--- src/rtl/ibex_pkg.sv ---
// Shared types and defaults for the bf16 multiply arbiter and the FP ALU multiplier.
package ibex_pkg;

    localparam int unsigned FP_MUL_ARB_NUM_PORTS = 2;
    localparam int unsigned FP_MUL_ARB_TAG_W     = 4;

    localparam logic [15:0] BF16_QNAN = 16'h7FC0;

    typedef enum logic [1:0] {
        IDLE = 2'd0,
        EXEC = 2'd1,
        RESP = 2'd2
    } fp_mul_arb_state_e;

    typedef enum logic [1:0] {
        FP_ALU_ADD = 2'd0,
        FP_ALU_SUB = 2'd1,
        FP_ALU_MUL = 2'd2,
        FP_ALU_DIV = 2'd3
    } fp_alu_op_e;

    // Width of a port index; a single-port arbiter still carries a 1-bit index.
    function automatic int unsigned arb_idx_w(input int unsigned n);
        return (n > 32'd1) ? 32'($clog2(n)) : 32'd1;
    endfunction

endpackage

--- src/rtl/Mult.sv ---
// Combinational bf16 multiplier: round-to-nearest-even, subnormals flushed to zero,
// NaN results canonicalised to 0x7FC0. Only FP_ALU_MUL produces a result.
module Mult
    import ibex_pkg::*;
(
    input  fp_alu_op_e  operator_i,
    input  logic [15:0] op_a_i,
    input  logic [15:0] op_b_i,
    output logic [15:0] result_o
);

    logic              sign;
    logic [7:0]        exp_a, exp_b;
    logic [6:0]        frac_a, frac_b;
    logic              a_nan, b_nan, a_inf, b_inf, a_zero, b_zero;
    logic [15:0]       prod;
    logic signed [9:0] exp_sum, exp_norm, exp_rnd;
    logic [6:0]        frac_norm, frac_rnd;
    logic              guard, sticky, round_up;
    logic [7:0]        frac_inc;

    assign sign   = op_a_i[15] ^ op_b_i[15];
    assign exp_a  = op_a_i[14:7];
    assign exp_b  = op_b_i[14:7];
    assign frac_a = op_a_i[6:0];
    assign frac_b = op_b_i[6:0];

    assign a_nan  = (exp_a == 8'hFF) && (frac_a != 7'd0);
    assign b_nan  = (exp_b == 8'hFF) && (frac_b != 7'd0);
    assign a_inf  = (exp_a == 8'hFF) && (frac_a == 7'd0);
    assign b_inf  = (exp_b == 8'hFF) && (frac_b == 7'd0);
    assign a_zero = (exp_a == 8'h00);
    assign b_zero = (exp_b == 8'h00);

    assign prod    = {8'h00, 1'b1, frac_a} * {8'h00, 1'b1, frac_b};
    assign exp_sum = $signed({2'b00, exp_a}) + $signed({2'b00, exp_b}) - 10'sd127;

    always_comb begin
        // Product of two [1,2) significands lies in [1,4); bit 15 marks the [2,4) case.
        if (prod[15]) begin
            frac_norm = prod[14:8];
            guard     = prod[7];
            sticky    = |prod[6:0];
            exp_norm  = exp_sum + 10'sd1;
        end else begin
            frac_norm = prod[13:7];
            guard     = prod[6];
            sticky    = |prod[5:0];
            exp_norm  = exp_sum;
        end
        round_up = guard & (sticky | frac_norm[0]);
        frac_inc = {1'b0, frac_norm} + {7'd0, round_up};
        exp_rnd  = frac_inc[7] ? (exp_norm + 10'sd1) : exp_norm;
        frac_rnd = frac_inc[6:0];

        result_o = 16'h0000;
        if (operator_i == FP_ALU_MUL) begin
            if (a_nan || b_nan || (a_inf && b_zero) || (b_inf && a_zero)) begin
                result_o = BF16_QNAN;
            end else if (a_inf || b_inf) begin
                result_o = {sign, 8'hFF, 7'd0};
            end else if (a_zero || b_zero) begin
                result_o = {sign, 15'd0};
            end else if (exp_rnd >= 10'sd255) begin
                result_o = {sign, 8'hFF, 7'd0};
            end else if (exp_rnd <= 10'sd0) begin
                result_o = {sign, 15'd0};
            end else begin
                result_o = {sign, exp_rnd[7:0], frac_rnd};
            end
        end
    end

endmodule

--- src/rtl/fp_mul_arbiter.sv ---
// Round-robin arbiter that feeds one shared bf16 multiplier and returns tagged results.
//   state | meaning
//   IDLE  | no operation held; grant a pending request into the operand register
//   EXEC  | multiplier driven from operand register; result registered at the edge
//   RESP  | result presented until consumed; may grant the next request on consume
module fp_mul_arbiter
    import ibex_pkg::*;
#(
    parameter int unsigned NUM_PORTS = FP_MUL_ARB_NUM_PORTS,
    parameter int unsigned TAG_W     = FP_MUL_ARB_TAG_W
) (
    input  logic                                clk_i,
    input  logic                                rst_i,
    input  logic                                flush_i,
    input  logic [NUM_PORTS-1:0]                req_valid_i,
    output logic [NUM_PORTS-1:0]                req_ready_o,
    input  logic [16*NUM_PORTS-1:0]             req_a_i,
    input  logic [16*NUM_PORTS-1:0]             req_b_i,
    input  logic [TAG_W*NUM_PORTS-1:0]          req_tag_i,
    output logic                                rsp_valid_o,
    input  logic                                rsp_ready_i,
    output logic [15:0]                         rsp_data_o,
    output logic [arb_idx_w(NUM_PORTS)-1:0]     rsp_port_o,
    output logic [TAG_W-1:0]                    rsp_tag_o,
    output logic                                rsp_nan_o,
    output logic                                rsp_inf_o
);

    localparam int unsigned PW = arb_idx_w(NUM_PORTS);

    fp_mul_arb_state_e state_q, state_d;
    logic [PW-1:0]     prio_q, prio_d;
    logic [15:0]       op_a_q, op_a_d, op_b_q, op_b_d;
    logic [PW-1:0]     op_port_q, op_port_d;
    logic [TAG_W-1:0]  op_tag_q, op_tag_d;
    logic [15:0]       res_data_q, res_data_d;
    logic [PW-1:0]     res_port_q, res_port_d;
    logic [TAG_W-1:0]  res_tag_q, res_tag_d;

    logic              grant_found, grant_en;
    logic [PW-1:0]     grant_idx;
    logic [15:0]       sel_a, sel_b;
    logic [TAG_W-1:0]  sel_tag;
    logic [15:0]       mul_res;

    Mult u_mult (
        .operator_i (FP_ALU_MUL),
        .op_a_i     (op_a_q),
        .op_b_i     (op_b_q),
        .result_o   (mul_res)
    );

    // First pass searches ports at or above the priority pointer, second pass wraps around.
    always_comb begin
        grant_found = 1'b0;
        grant_idx   = '0;
        sel_a       = '0;
        sel_b       = '0;
        sel_tag     = '0;
        for (int unsigned pass = 0; pass < 2; pass++) begin
            for (int unsigned p = 0; p < NUM_PORTS; p++) begin
                if (!grant_found && req_valid_i[PW'(p)] &&
                    ((p >= 32'(prio_q)) == (pass == 0))) begin
                    grant_found = 1'b1;
                    grant_idx   = PW'(p);
                    sel_a       = req_a_i[16*p +: 16];
                    sel_b       = req_b_i[16*p +: 16];
                    sel_tag     = req_tag_i[TAG_W*p +: TAG_W];
                end
            end
        end
    end

    always_comb begin
        state_d    = state_q;
        prio_d     = prio_q;
        op_a_d     = op_a_q;
        op_b_d     = op_b_q;
        op_port_d  = op_port_q;
        op_tag_d   = op_tag_q;
        res_data_d = res_data_q;
        res_port_d = res_port_q;
        res_tag_d  = res_tag_q;
        grant_en   = 1'b0;
        req_ready_o = '0;

        unique case (state_q)
            IDLE: grant_en = grant_found && !flush_i;
            EXEC: begin
                if (!flush_i) begin
                    res_data_d = mul_res;
                    res_port_d = op_port_q;
                    res_tag_d  = op_tag_q;
                end
                state_d = RESP;
            end
            RESP: begin
                if (rsp_ready_i) begin
                    state_d  = IDLE;
                    grant_en = grant_found && !flush_i;
                end
            end
            default: state_d = IDLE;
        endcase

        if (grant_en) begin
            state_d   = EXEC;
            op_a_d    = sel_a;
            op_b_d    = sel_b;
            op_port_d = grant_idx;
            op_tag_d  = sel_tag;
            prio_d    = (grant_idx == PW'(NUM_PORTS - 1)) ? '0 : (grant_idx + PW'(1));
            // Ready is a combinational echo of the grant, so it must not leak out during reset.
            if (!rst_i) begin
                req_ready_o[grant_idx] = 1'b1;
            end
        end

        if (flush_i) begin
            state_d = IDLE;
        end
    end

    always_ff @(posedge clk_i or posedge rst_i) begin
        if (rst_i) begin
            state_q    <= IDLE;
            prio_q     <= '0;
            op_a_q     <= '0;
            op_b_q     <= '0;
            op_port_q  <= '0;
            op_tag_q   <= '0;
            res_data_q <= '0;
            res_port_q <= '0;
            res_tag_q  <= '0;
        end else begin
            state_q    <= state_d;
            prio_q     <= prio_d;
            op_a_q     <= op_a_d;
            op_b_q     <= op_b_d;
            op_port_q  <= op_port_d;
            op_tag_q   <= op_tag_d;
            res_data_q <= res_data_d;
            res_port_q <= res_port_d;
            res_tag_q  <= res_tag_d;
        end
    end

    assign rsp_valid_o = (state_q == RESP);
    assign rsp_data_o  = res_data_q;
    assign rsp_port_o  = res_port_q;
    assign rsp_tag_o   = res_tag_q;
    assign rsp_nan_o   = (res_data_q[14:7] == 8'hFF) && (res_data_q[6:0] != 7'd0);
    assign rsp_inf_o   = (res_data_q[14:7] == 8'hFF) && (res_data_q[6:0] == 7'd0);

endmodule

--- config.mk ---
export PLATFORM = asap7
export DESIGN_NAME = fp_mul_arbiter
export DESIGN_NICKNAME = d
export VERILOG_FILES = /design/src/rtl/ibex_pkg.sv /design/src/rtl/Mult.sv /design/src/rtl/fp_mul_arbiter.sv
export SDC_FILE = /design/constraint.sdc
export NUM_CORES = 1
export LEC_CHECK = 0
export ABC_AREA = 0
export CELL_PAD_IN_SITES_DETAIL_PLACEMENT = 0
export CELL_PAD_IN_SITES_GLOBAL_PLACEMENT = 2
export CORE_MARGIN = 1
export CORE_UTILIZATION = 45
export CORNER = TC
export DETAILED_ROUTE_END_ITERATION = 6
export DONT_BUFFER_PORTS = 1
export PLACE_DENSITY = 0.91
export SLEW_MARGIN = 25
export SYNTH_ARGS = -nofsm -noshare
export SYNTH_HDL_FRONTEND = slang
export SYNTH_HIERARCHICAL = 1
export SYNTH_MINIMUM_KEEP_SIZE = 0
export SYNTH_SLANG_ARGS = --single-unit
--- constraint.sdc ---
# times in ps, capacitances in fF
create_clock -name clk_i -period 1920 [get_ports clk_i]
set_clock_uncertainty 20 [all_clocks]
set_input_delay 0 -clock clk_i [delete_from_list [all_inputs] [get_ports clk_i]]
set_output_delay 0 -clock clk_i [all_outputs]
set_load 2 [all_outputs]
==> results of run 1 <==
==> state kept, by name, summed over array words and instances, names as in the netlist <==
register,flops
op_a_q,16
op_b_q,16
op_port_q,1
op_tag_q,4
prio_q,1
rsp_data_o,16
rsp_port_o,1
rsp_tag_o,4
state_q,2
==> cells by family after synthesis <==
logic type | count (synthesis)
flip-flops | 61
XOR/XNOR | 74
buffers and inverters | 169
other | 2
adder cells (fa/ha/maj) | 51
AND/OR/NAND/NOR | 248
AO/OA/AOI/OAI | 197
==> metrics by stage <==
stage | instances | area [um^2] | hold slack (ps) | util, % | worst slack (ps)
6_report | 1156 | 120 | 3.66 | 54.2 | 805
5_1_grt | 1156 | 120 | 0.437 | 54.2 | 756
4_1_cts | 1135 | 118 | -26.8 | 53.5 | 804
3_5_place_dp | 928 | 103 | -9.08 | 46.3 | 808
3_3_place_gp | 928 | 103 | -9.39 | 46.3 | 826
2_1_floorplan | 863 | 103 | -10.4 | - | 917
==> repair_timing <==
item / 4_1_cts / 5_1_grt
setup endpoints to repair: 0 / 0
hold endpoints to repair: 121 / 8
hold buffers: 191 / 17
==> worst max-delay path: stages (launching register included) <==
cell and delay [ps]:
DFFASRHQNx1 57, INVx1 75, NAND2x1 26, FAx1 60, INVx1 22, FAx1 68
FAx1 98, INVx1 19, FAx1 106, XNOR2x2 51, AO221x1 34, AOI22x1 21
XNOR2x2 48, OA211x2 39, AO221x1 40, AOI211x1 31, AND4x1 67, AND5x1 52
MAJx2 25, OA211x2 32, OA31x2 42, AND4x1 33, OA21x2 22
==> layer usage <==
| layer | track usage, % | routed length, um | up-vias |
|---|---|---|---|
| M1 | - | - | 3042 |
| M2 | 21.0 | 795 | 4338 |
| M3 | 18.1 | 1100 | 502 |
| M4 | 2.69 | 215 | 83 |
| M5 | 2.28 | 68 | 4 |
| M6 | 0 | 1 | 4 |
| M7 | 0 | 8 | - |
==> worst paths after layout <==
| path | endpoint | cells after the start | slack, ps |
|---|---|---|---|
| worst max-delay path | rsp_data_o[5] | 22 | 805 |
| worst min-delay path | op_b_q[13] | 6 | 4 |
| worst min register to register | rsp_port_o | 2 | 49 |
| worst max register to register | rsp_data_o[5] | 22 | 805 |
| max in group asynchronous | rsp_data_o[7] | 7 | 1818 |
| min in group asynchronous | state_q[1] | 7 | 7 |
==> cell type report <==
class / instances / area [um^2] / area share, %
tap: 110 / 3.21 / 2.67
inverter: 122 / 5.39 / 4.49
timing repair buffer: 214 / 15.9 / 13.3
sequential: 61 / 23.1 / 19.3
clock buffer: 12 / 1.37 / 1.14
multi-input combinational: 570 / 67.9 / 56.6
tie: 63 / 2.76 / 2.30
clock inverter: 4 / 0.365 / 0.304
==> placed cells by master (no fill, tap or decap), types with 5 or more instances in the layout <==
master,n
BUFx2,208
XNOR2x2,50
AND3x1,27
NOR2x1,27
NAND2x1,59
BUFx4,9
AND5x1,5
OR4x1,10
AOI21x1,8
AND2x2,63
FAx1,38
AO21x1,22
XOR2x2,17
OA211x2,17
TIEHIx1,62
OR3x1,13
DFFASRHQNx1,61
MAJx2,13
OR2x2,13
INVx1,120
OAI21x1,8
OA21x2,79
AO221x1,43
AND4x1,23
==> results.cfg, run 1 <==
[route]
detail-route-antenna-nets = 0
drc_errors = 0
via_count = 7973
post_drt_wl_per_cell_um = 1.89
vias_per_cell = 6.90
wirelength_um = 2190
firstDrtPassIters = 4
drtIter0Drc = 299

[grt]
grt-ovfl-total = 0
grt_pass1_vias = 7277
grt_max_degree = 62
grt_pass1_wl_um = 3450
track_usage_pct = 9.02

[clocking]
cts_root_buf = BUFx4
numCtsBuffers = 9
clock_sinks = 61
cts_setup_buffers = 0
clock_path_buffers = 2
cts-htree-levels = 3
clk_pin_slew_ps = 22
clock_latency_ps = 64
cts_tree = built

[synth]
ys_async_sr_fraction_pct = 100
synth_area_per_cell_um2 = 0.125
synth_xor_area_share_pct = 11.9
synthSimpleGateAreaFrac_pct = 22.7
synth_ff_type = DFFASRHQNx1
synthTopCellsByArea = DFFASRHQNx1 (23%), OA21x2 (8.0%), XNOR2x2 (8.0%)
yosysWarnings = 33
syn_inst = 802
ys_seq_area_share_pct = 23.0
synth_comb_area_leader = compound AO/OA/AOI/OAI gates
yosys_register_bits = 61
synth_area_leader_cell = DFFASRHQNx1
synth_compound_area_share_pct = 23.5
synthAdderAreaFrac_pct = 9.41
synth_cell_types = 43
synth_most_common_cell = INVx1
synth_top_cell_area_share_pct = 23.0
synth_area_um2 = 101
synthTopCellsByCount = INVx1 (121), OA21x2 (79), AND2x2 (63)

[floorplanning]
die_area_um2 = 287
placementRows = 55
placeableCoreArea_um2 = 221
die-width_um = 16.9
ios = 104
die_h_um = 16.9
initial_utilization_pct = 45.4

[sta]
timing.fmax_mhz = 897
worstMarginPinSlew_ps = 218
hold_viol_final = 0
setup_tns_ps = 0
fin_crit_sh_pct = 58.1
period_needed_ps = 1115
maxSlewHeadroom_pct = 31.8
rsz0062_at_grt = no
setup_viol = 0
finalMaxSlewViolations = 0

[finish]
nets = 1157
diodes = 0
fillCellCount = 1127
synthToLayoutAreaGrowth_pct = 19.4
layout-drive-gt1-share_pct = 47.2

[setup_path]
worst_ep_required_time_ps = 1944
worstSetupEndpointType = flip-flop
path_class = flip-flop to flip-flop
cp-start-kind = flip-flop
worstPathArrival_ps = 1139
timing.rr.start = op_b_q[5]
crit_start = op_b_q[5]
path_max_fanout = 19

[place]
port_buffers = 0
routabilityCongestion = 0.571
post-dp-hpwl_um = 1480

[worst_hold_path]
worstHoldPathType = primary input to flip-flop
holdCritStartpoint = req_b_i[13]

[flow_run]
max_cap_violations = 0

[outcome]
status = finished, final reports clean
Power of run 1 is not shown: default switching activity piles up to over one toggle a cycle in this logic, so the estimate is an artifact.
==> inputs of run 2 (changes only) <==
Settings changed: CORE_UTILIZATION 45 to 42, PLACE_DENSITY 0.91 to 0.86.
Clock period 1920 ps to 1051 ps, I/O delays scaled along.
==> results.cfg, run 2 (synthesis results as in run 1) <==
[finish]
final_cell_mix = BUFx2 (234), INVx1 (120), OA21x2 (79)
diodes = 0
nets = 1212
synthToLayoutAreaGrowth_pct = 24.2
layout-drive-gt1-share_pct = 50.0
layout.cells.non_filler = 1215
fin_util_pct = 52.6
final_common_cell = BUFx2

[setup_path]
slowest_delay_ps = 65
crit_family = compound AO/OA/AOI/OAI gates
worstSetupEndpointType = flip-flop
rr_worst_depth = 24
cp.depth = 24
cpMaxStageDelayCell = FAx1
timing.rr.start = op_b_q[2]
crit_path_frequent_cell = FAx1
cp-start-kind = flip-flop
crit_start = op_b_q[2]
worstPathArrival_ps = 1041
path_buf_inv = 3
path_class = flip-flop to flip-flop
path_max_fanout = 10
worst_ep_required_time_ps = 1078
crit_chain = INVx1 > BUFx3 > AND3x1 > FAx1 > XOR2x2 > FAx1 > FAx1 > INVx1 > FAx1 > FAx1 > OA22x2 > AO221x1 > AOI22x1 > XNOR2x2 > OA211x2 > AO221x1 > AOI211x1 > AND4x2 > AND5x1 > MAJx2 > OA211x2 > OA31x2 > AND4x1 > OA21x2

[clocking]
clock_latency_ps = 66
clk_pin_slew_ps = 26
clock_path_buffers = 2
cts_tree = built
cts-htree-levels = 3
clock_sinks = 61
numCtsBuffers = 9
cts_root_buf = BUFx4

[place]
pre_cts_slack_ps = 11.4
post-dp-hpwl_um = 1540
routabilityCongestion = 0.562
dp.cells = 953
port_buffers = 0

[sta]
hold_viol_final = 0
setup_tns_ps = 0
final.setup.worst_slack_ps = 36.9
setup_viol = 0
timing.fmax_mhz = 986
maxSlewHeadroom_pct = 43.7
rsz0062_at_grt = no
fin_crit_sh_pct = 96.5
period_needed_ps = 1014
worstMarginPinSlew_ps = 180
finalMaxSlewViolations = 0

[floorplanning]
placementRows = 57
die-width_um = 17.5
ios = 104
placeableCoreArea_um2 = 238
die_area_um2 = 305
die_h_um = 17.5
initial_utilization_pct = 42.3

[route]
vias_per_cell = 6.78
wirelength_um = 2290
via_count = 8238
firstDrtPassIters = 6
post_drt_wl_per_cell_um = 1.88
drc_errors = 0
drtIter0Drc = 218
detail-route-antenna-nets = 0

[flow_run]
max_cap_violations = 0

[grt]
track_usage_pct = 8.76
grt_pass1_wl_um = 3560
grt_max_degree = 62
grt_pass1_vias = 7525
grt-ovfl-total = 0

[outcome]
status = finished, final reports clean

[worst_hold_path]
hold_path_depth = 6
worstHoldPathType = primary input to flip-flop
holdCritStartpoint = req_a_i[5]
[run 2: what timing repair did]
item / 4_1_cts / 5_1_grt
setup buffers: 0 / 9
endpoints found under the hold margin: 121 / 16
hold buffers: 197 / 38
endpoints found under the setup margin: 0 / 14
[run 2: final cells by class]
class / instances / area, um^2
clock buffer: 9 / 0.919
clock inverter: 7 / 0.933
fill: 1204 / 113
inverter: 122 / 5.39
multi-input combinational: 570 / 67.9
sequential: 61 / 23.1
tap: 114 / 3.32
tie: 63 / 2.76
timing repair buffer: 269 / 20.6
[run 2: path summary, 6_finish.rpt]
kind,slack [ps],to
setup / recovery,37,rsp_data_o[2]
hold / removal,2,op_a_q[5]
setup reg to reg,37,rsp_data_o[2]
hold reg to reg,49,rsp_tag_o[3]
max in group asynchronous,954,rsp_data_o[8]
min in group asynchronous,5,state_q[0]
[run 2: metal layers]
layer | GRT usage, % | vias to the layer above | wire, um
M6 | 0 | 0 | 0
M4 | 2.47 | 59 | 207
M7 | 0 | - | 0
M1 | - | 3156 | -
M5 | 1.59 | 0 | 52
M3 | 18.0 | 455 | 1150
M2 | 20.5 | 4568 | 874
[run 2: worst reg2reg max path, stage delays in order (launching register included)]
cell and delay [ps]:
DFFASRHQNx1 59, INVx1 22, BUFx3 31, AND3x1 33, FAx1 63, XOR2x2 47, FAx1 66, FAx1 37
INVx1 21, FAx1 45, FAx1 39, OA22x2 35, AO221x1 32, AOI22x1 21, XNOR2x2 49, OA211x2 39
AO221x1 40, AOI211x1 33, AND4x2 61, AND5x1 49, MAJx2 25, OA211x2 32, OA31x2 42, AND4x1 34
OA21x2 23
[run 2: through the flow]
| stage | instance area, um^2 | hold WS [ps] |
|---|---|---|
| after floorplan | 103 | -10.4 |
| after global placement | 105 | -9.29 |
| after detailed placement | 105 | -9.06 |
| after CTS | 121 | -31.5 |
| after global routing | 125 | 0.641 |
| final | 125 | 2.39 |
Power of run 2 is left out for the same reason.
==> inputs of run 3 (changes only) <==
Settings changed: REMOVE_ABC_BUFFERS set to 1.
==> results.cfg, run 3 (synthesis results as in run 1) <==
[outcome]
status = finished, final reports clean

[finish]
nets = 1195
diodes = 0
synthToLayoutAreaGrowth_pct = 22.5
final_cell_mix = BUFx2 (218), INVx1 (120), OA21x2 (79)
final_common_cell = BUFx2
layout-drive-gt1-share_pct = 49.2

[route]
firstDrtPassIters = 4
detail-route-antenna-nets = 0
via_count = 7961
drtIter0Drc = 222
wirelength_um = 2160
post_drt_wl_per_cell_um = 1.80
vias_per_cell = 6.65
drc_errors = 0

[sta]
hold_viol_final = 0
period_needed_ps = 1011
fin_crit_sh_pct = 96.2
timing.fmax_mhz = 989
maxSlewHeadroom_pct = 47.1
worstMarginPinSlew_ps = 169
setup_tns_ps = 0
rsz0062_at_grt = no
finalMaxSlewViolations = 0
setup_viol = 0

[grt]
m2_usage_pct = 20.4
grt-ovfl-total = 0
grt_pass1_wl_um = 3430
grt_max_degree = 47
track_usage_pct = 8.43
grt.busiest_layer = M2
grt_pass1_vias = 7194
global_route.usage.m3_pct = 16.5
grt_use_m4_pct = 2.79

[floorplanning]
initial_utilization_pct = 42.3
placeableCoreArea_um2 = 238
die_h_um = 17.5
die-width_um = 17.5
ios = 104
placementRows = 57
die_area_um2 = 305

[worst_hold_path]
worstHoldPathType = primary input to async pin

[setup_path]
r2r_setup_slack_ps = 40
crit_path_frequent_cell = FAx1
slowest_delay_ps = 65
cpMaxStageDelayCell = FAx1
cp-start-kind = flip-flop
rr_worst_depth = 25
path_max_fanout = 9
worstPathArrival_ps = 1036
path_class = flip-flop to flip-flop
worst_ep_required_time_ps = 1076
worstSetupEndpointType = flip-flop

[clocking]
clock_path_buffers = 2
cts_root_buf = BUFx4
cts_tree = built
clock_sinks = 61
cts-htree-levels = 3
numCtsBuffers = 9
clk_pin_slew_ps = 25
clock_latency_ps = 65

[place]
routabilityCongestion = 0.556
post-dp-hpwl_um = 1490
port_buffers = 0

[flow_run]
max_cap_violations = 0
-- run 3: cell types whose count changed in the layout (fill, tap and decap cells not counted), moves of 2 or more --
cell | before | now
BUFx6f | 6 | 0
INVx6 | 2 | 0
BUFx3 | 28 | 34
BUFx2 | 234 | 218
-- run 3: timing repair --
action,CTS,global route
setup buffers,0,8
endpoints found under the hold margin,107,12
hold buffers,196,22
resized for setup,0,1
endpoints found under the setup margin,0,12
-- run 3: path summary, 6_finish.rpt --
path                                   to         from
max                         rsp_data_o[5]    op_b_q[2]
min                        rsp_data_o[13]        rst_i
max reg2reg                 rsp_data_o[5]    op_b_q[2]
min reg2reg                  rsp_tag_o[2]  op_tag_q[2]
max in group asynchronous      op_b_q[13]        rst_i
min in group clk_i              op_a_q[1]   req_a_i[1]
-- run 3: routing by layer --
metal	wire [um]	part of all wire, %	vias to the layer above
M7	0	0	-
M6	0	0	0
M5	44	2.0	2
M4	232	11	56
M3	1050	49	510
M2	830	38	4271
M1	-	-	3122
-- run 3: cell type report --
cell class	count	area, um^2
Sequential cell	61	23.1
Clock inverter	6	0.758
Tap cell	114	3.32
Inverter	122	5.39
Tie cell	63	2.76
Multi-Input combinational cell	570	67.9
Clock buffer	10	1.09
Timing Repair Buffer	252	18.9
Fill cell	1230	114
-- run 3: critical path, delay by kind of cell (launching register included) --
kind	cells	cell delay, ps
simple gates	4	161
xor+xnor	4	154
compound gates	9	294
buf+inv	3	82
fa+ha+maj	5	218
flops	1	57
-- run 3: per-stage QoR --
stage | util, % | area, um^2 | hold slack [ps] | std cells | setup slack, ps
6_report | 51.8 | 123 | 2.02 | 1198 | 39.6
4_1_cts | 50.9 | 121 | -28.1 | 1168 | 29.6
2_1_floorplan | - | 99.2 | -10.4 | 816 | 4.21
5_1_grt | 51.8 | 123 | 0.189 | 1198 | 1.66
3_5_place_dp | 44.1 | 105 | -17.9 | 956 | 34.9
3_3_place_gp | 44.1 | 105 | -17.9 | 956 | 41.1
Power of run 3 is left out for the same reason.
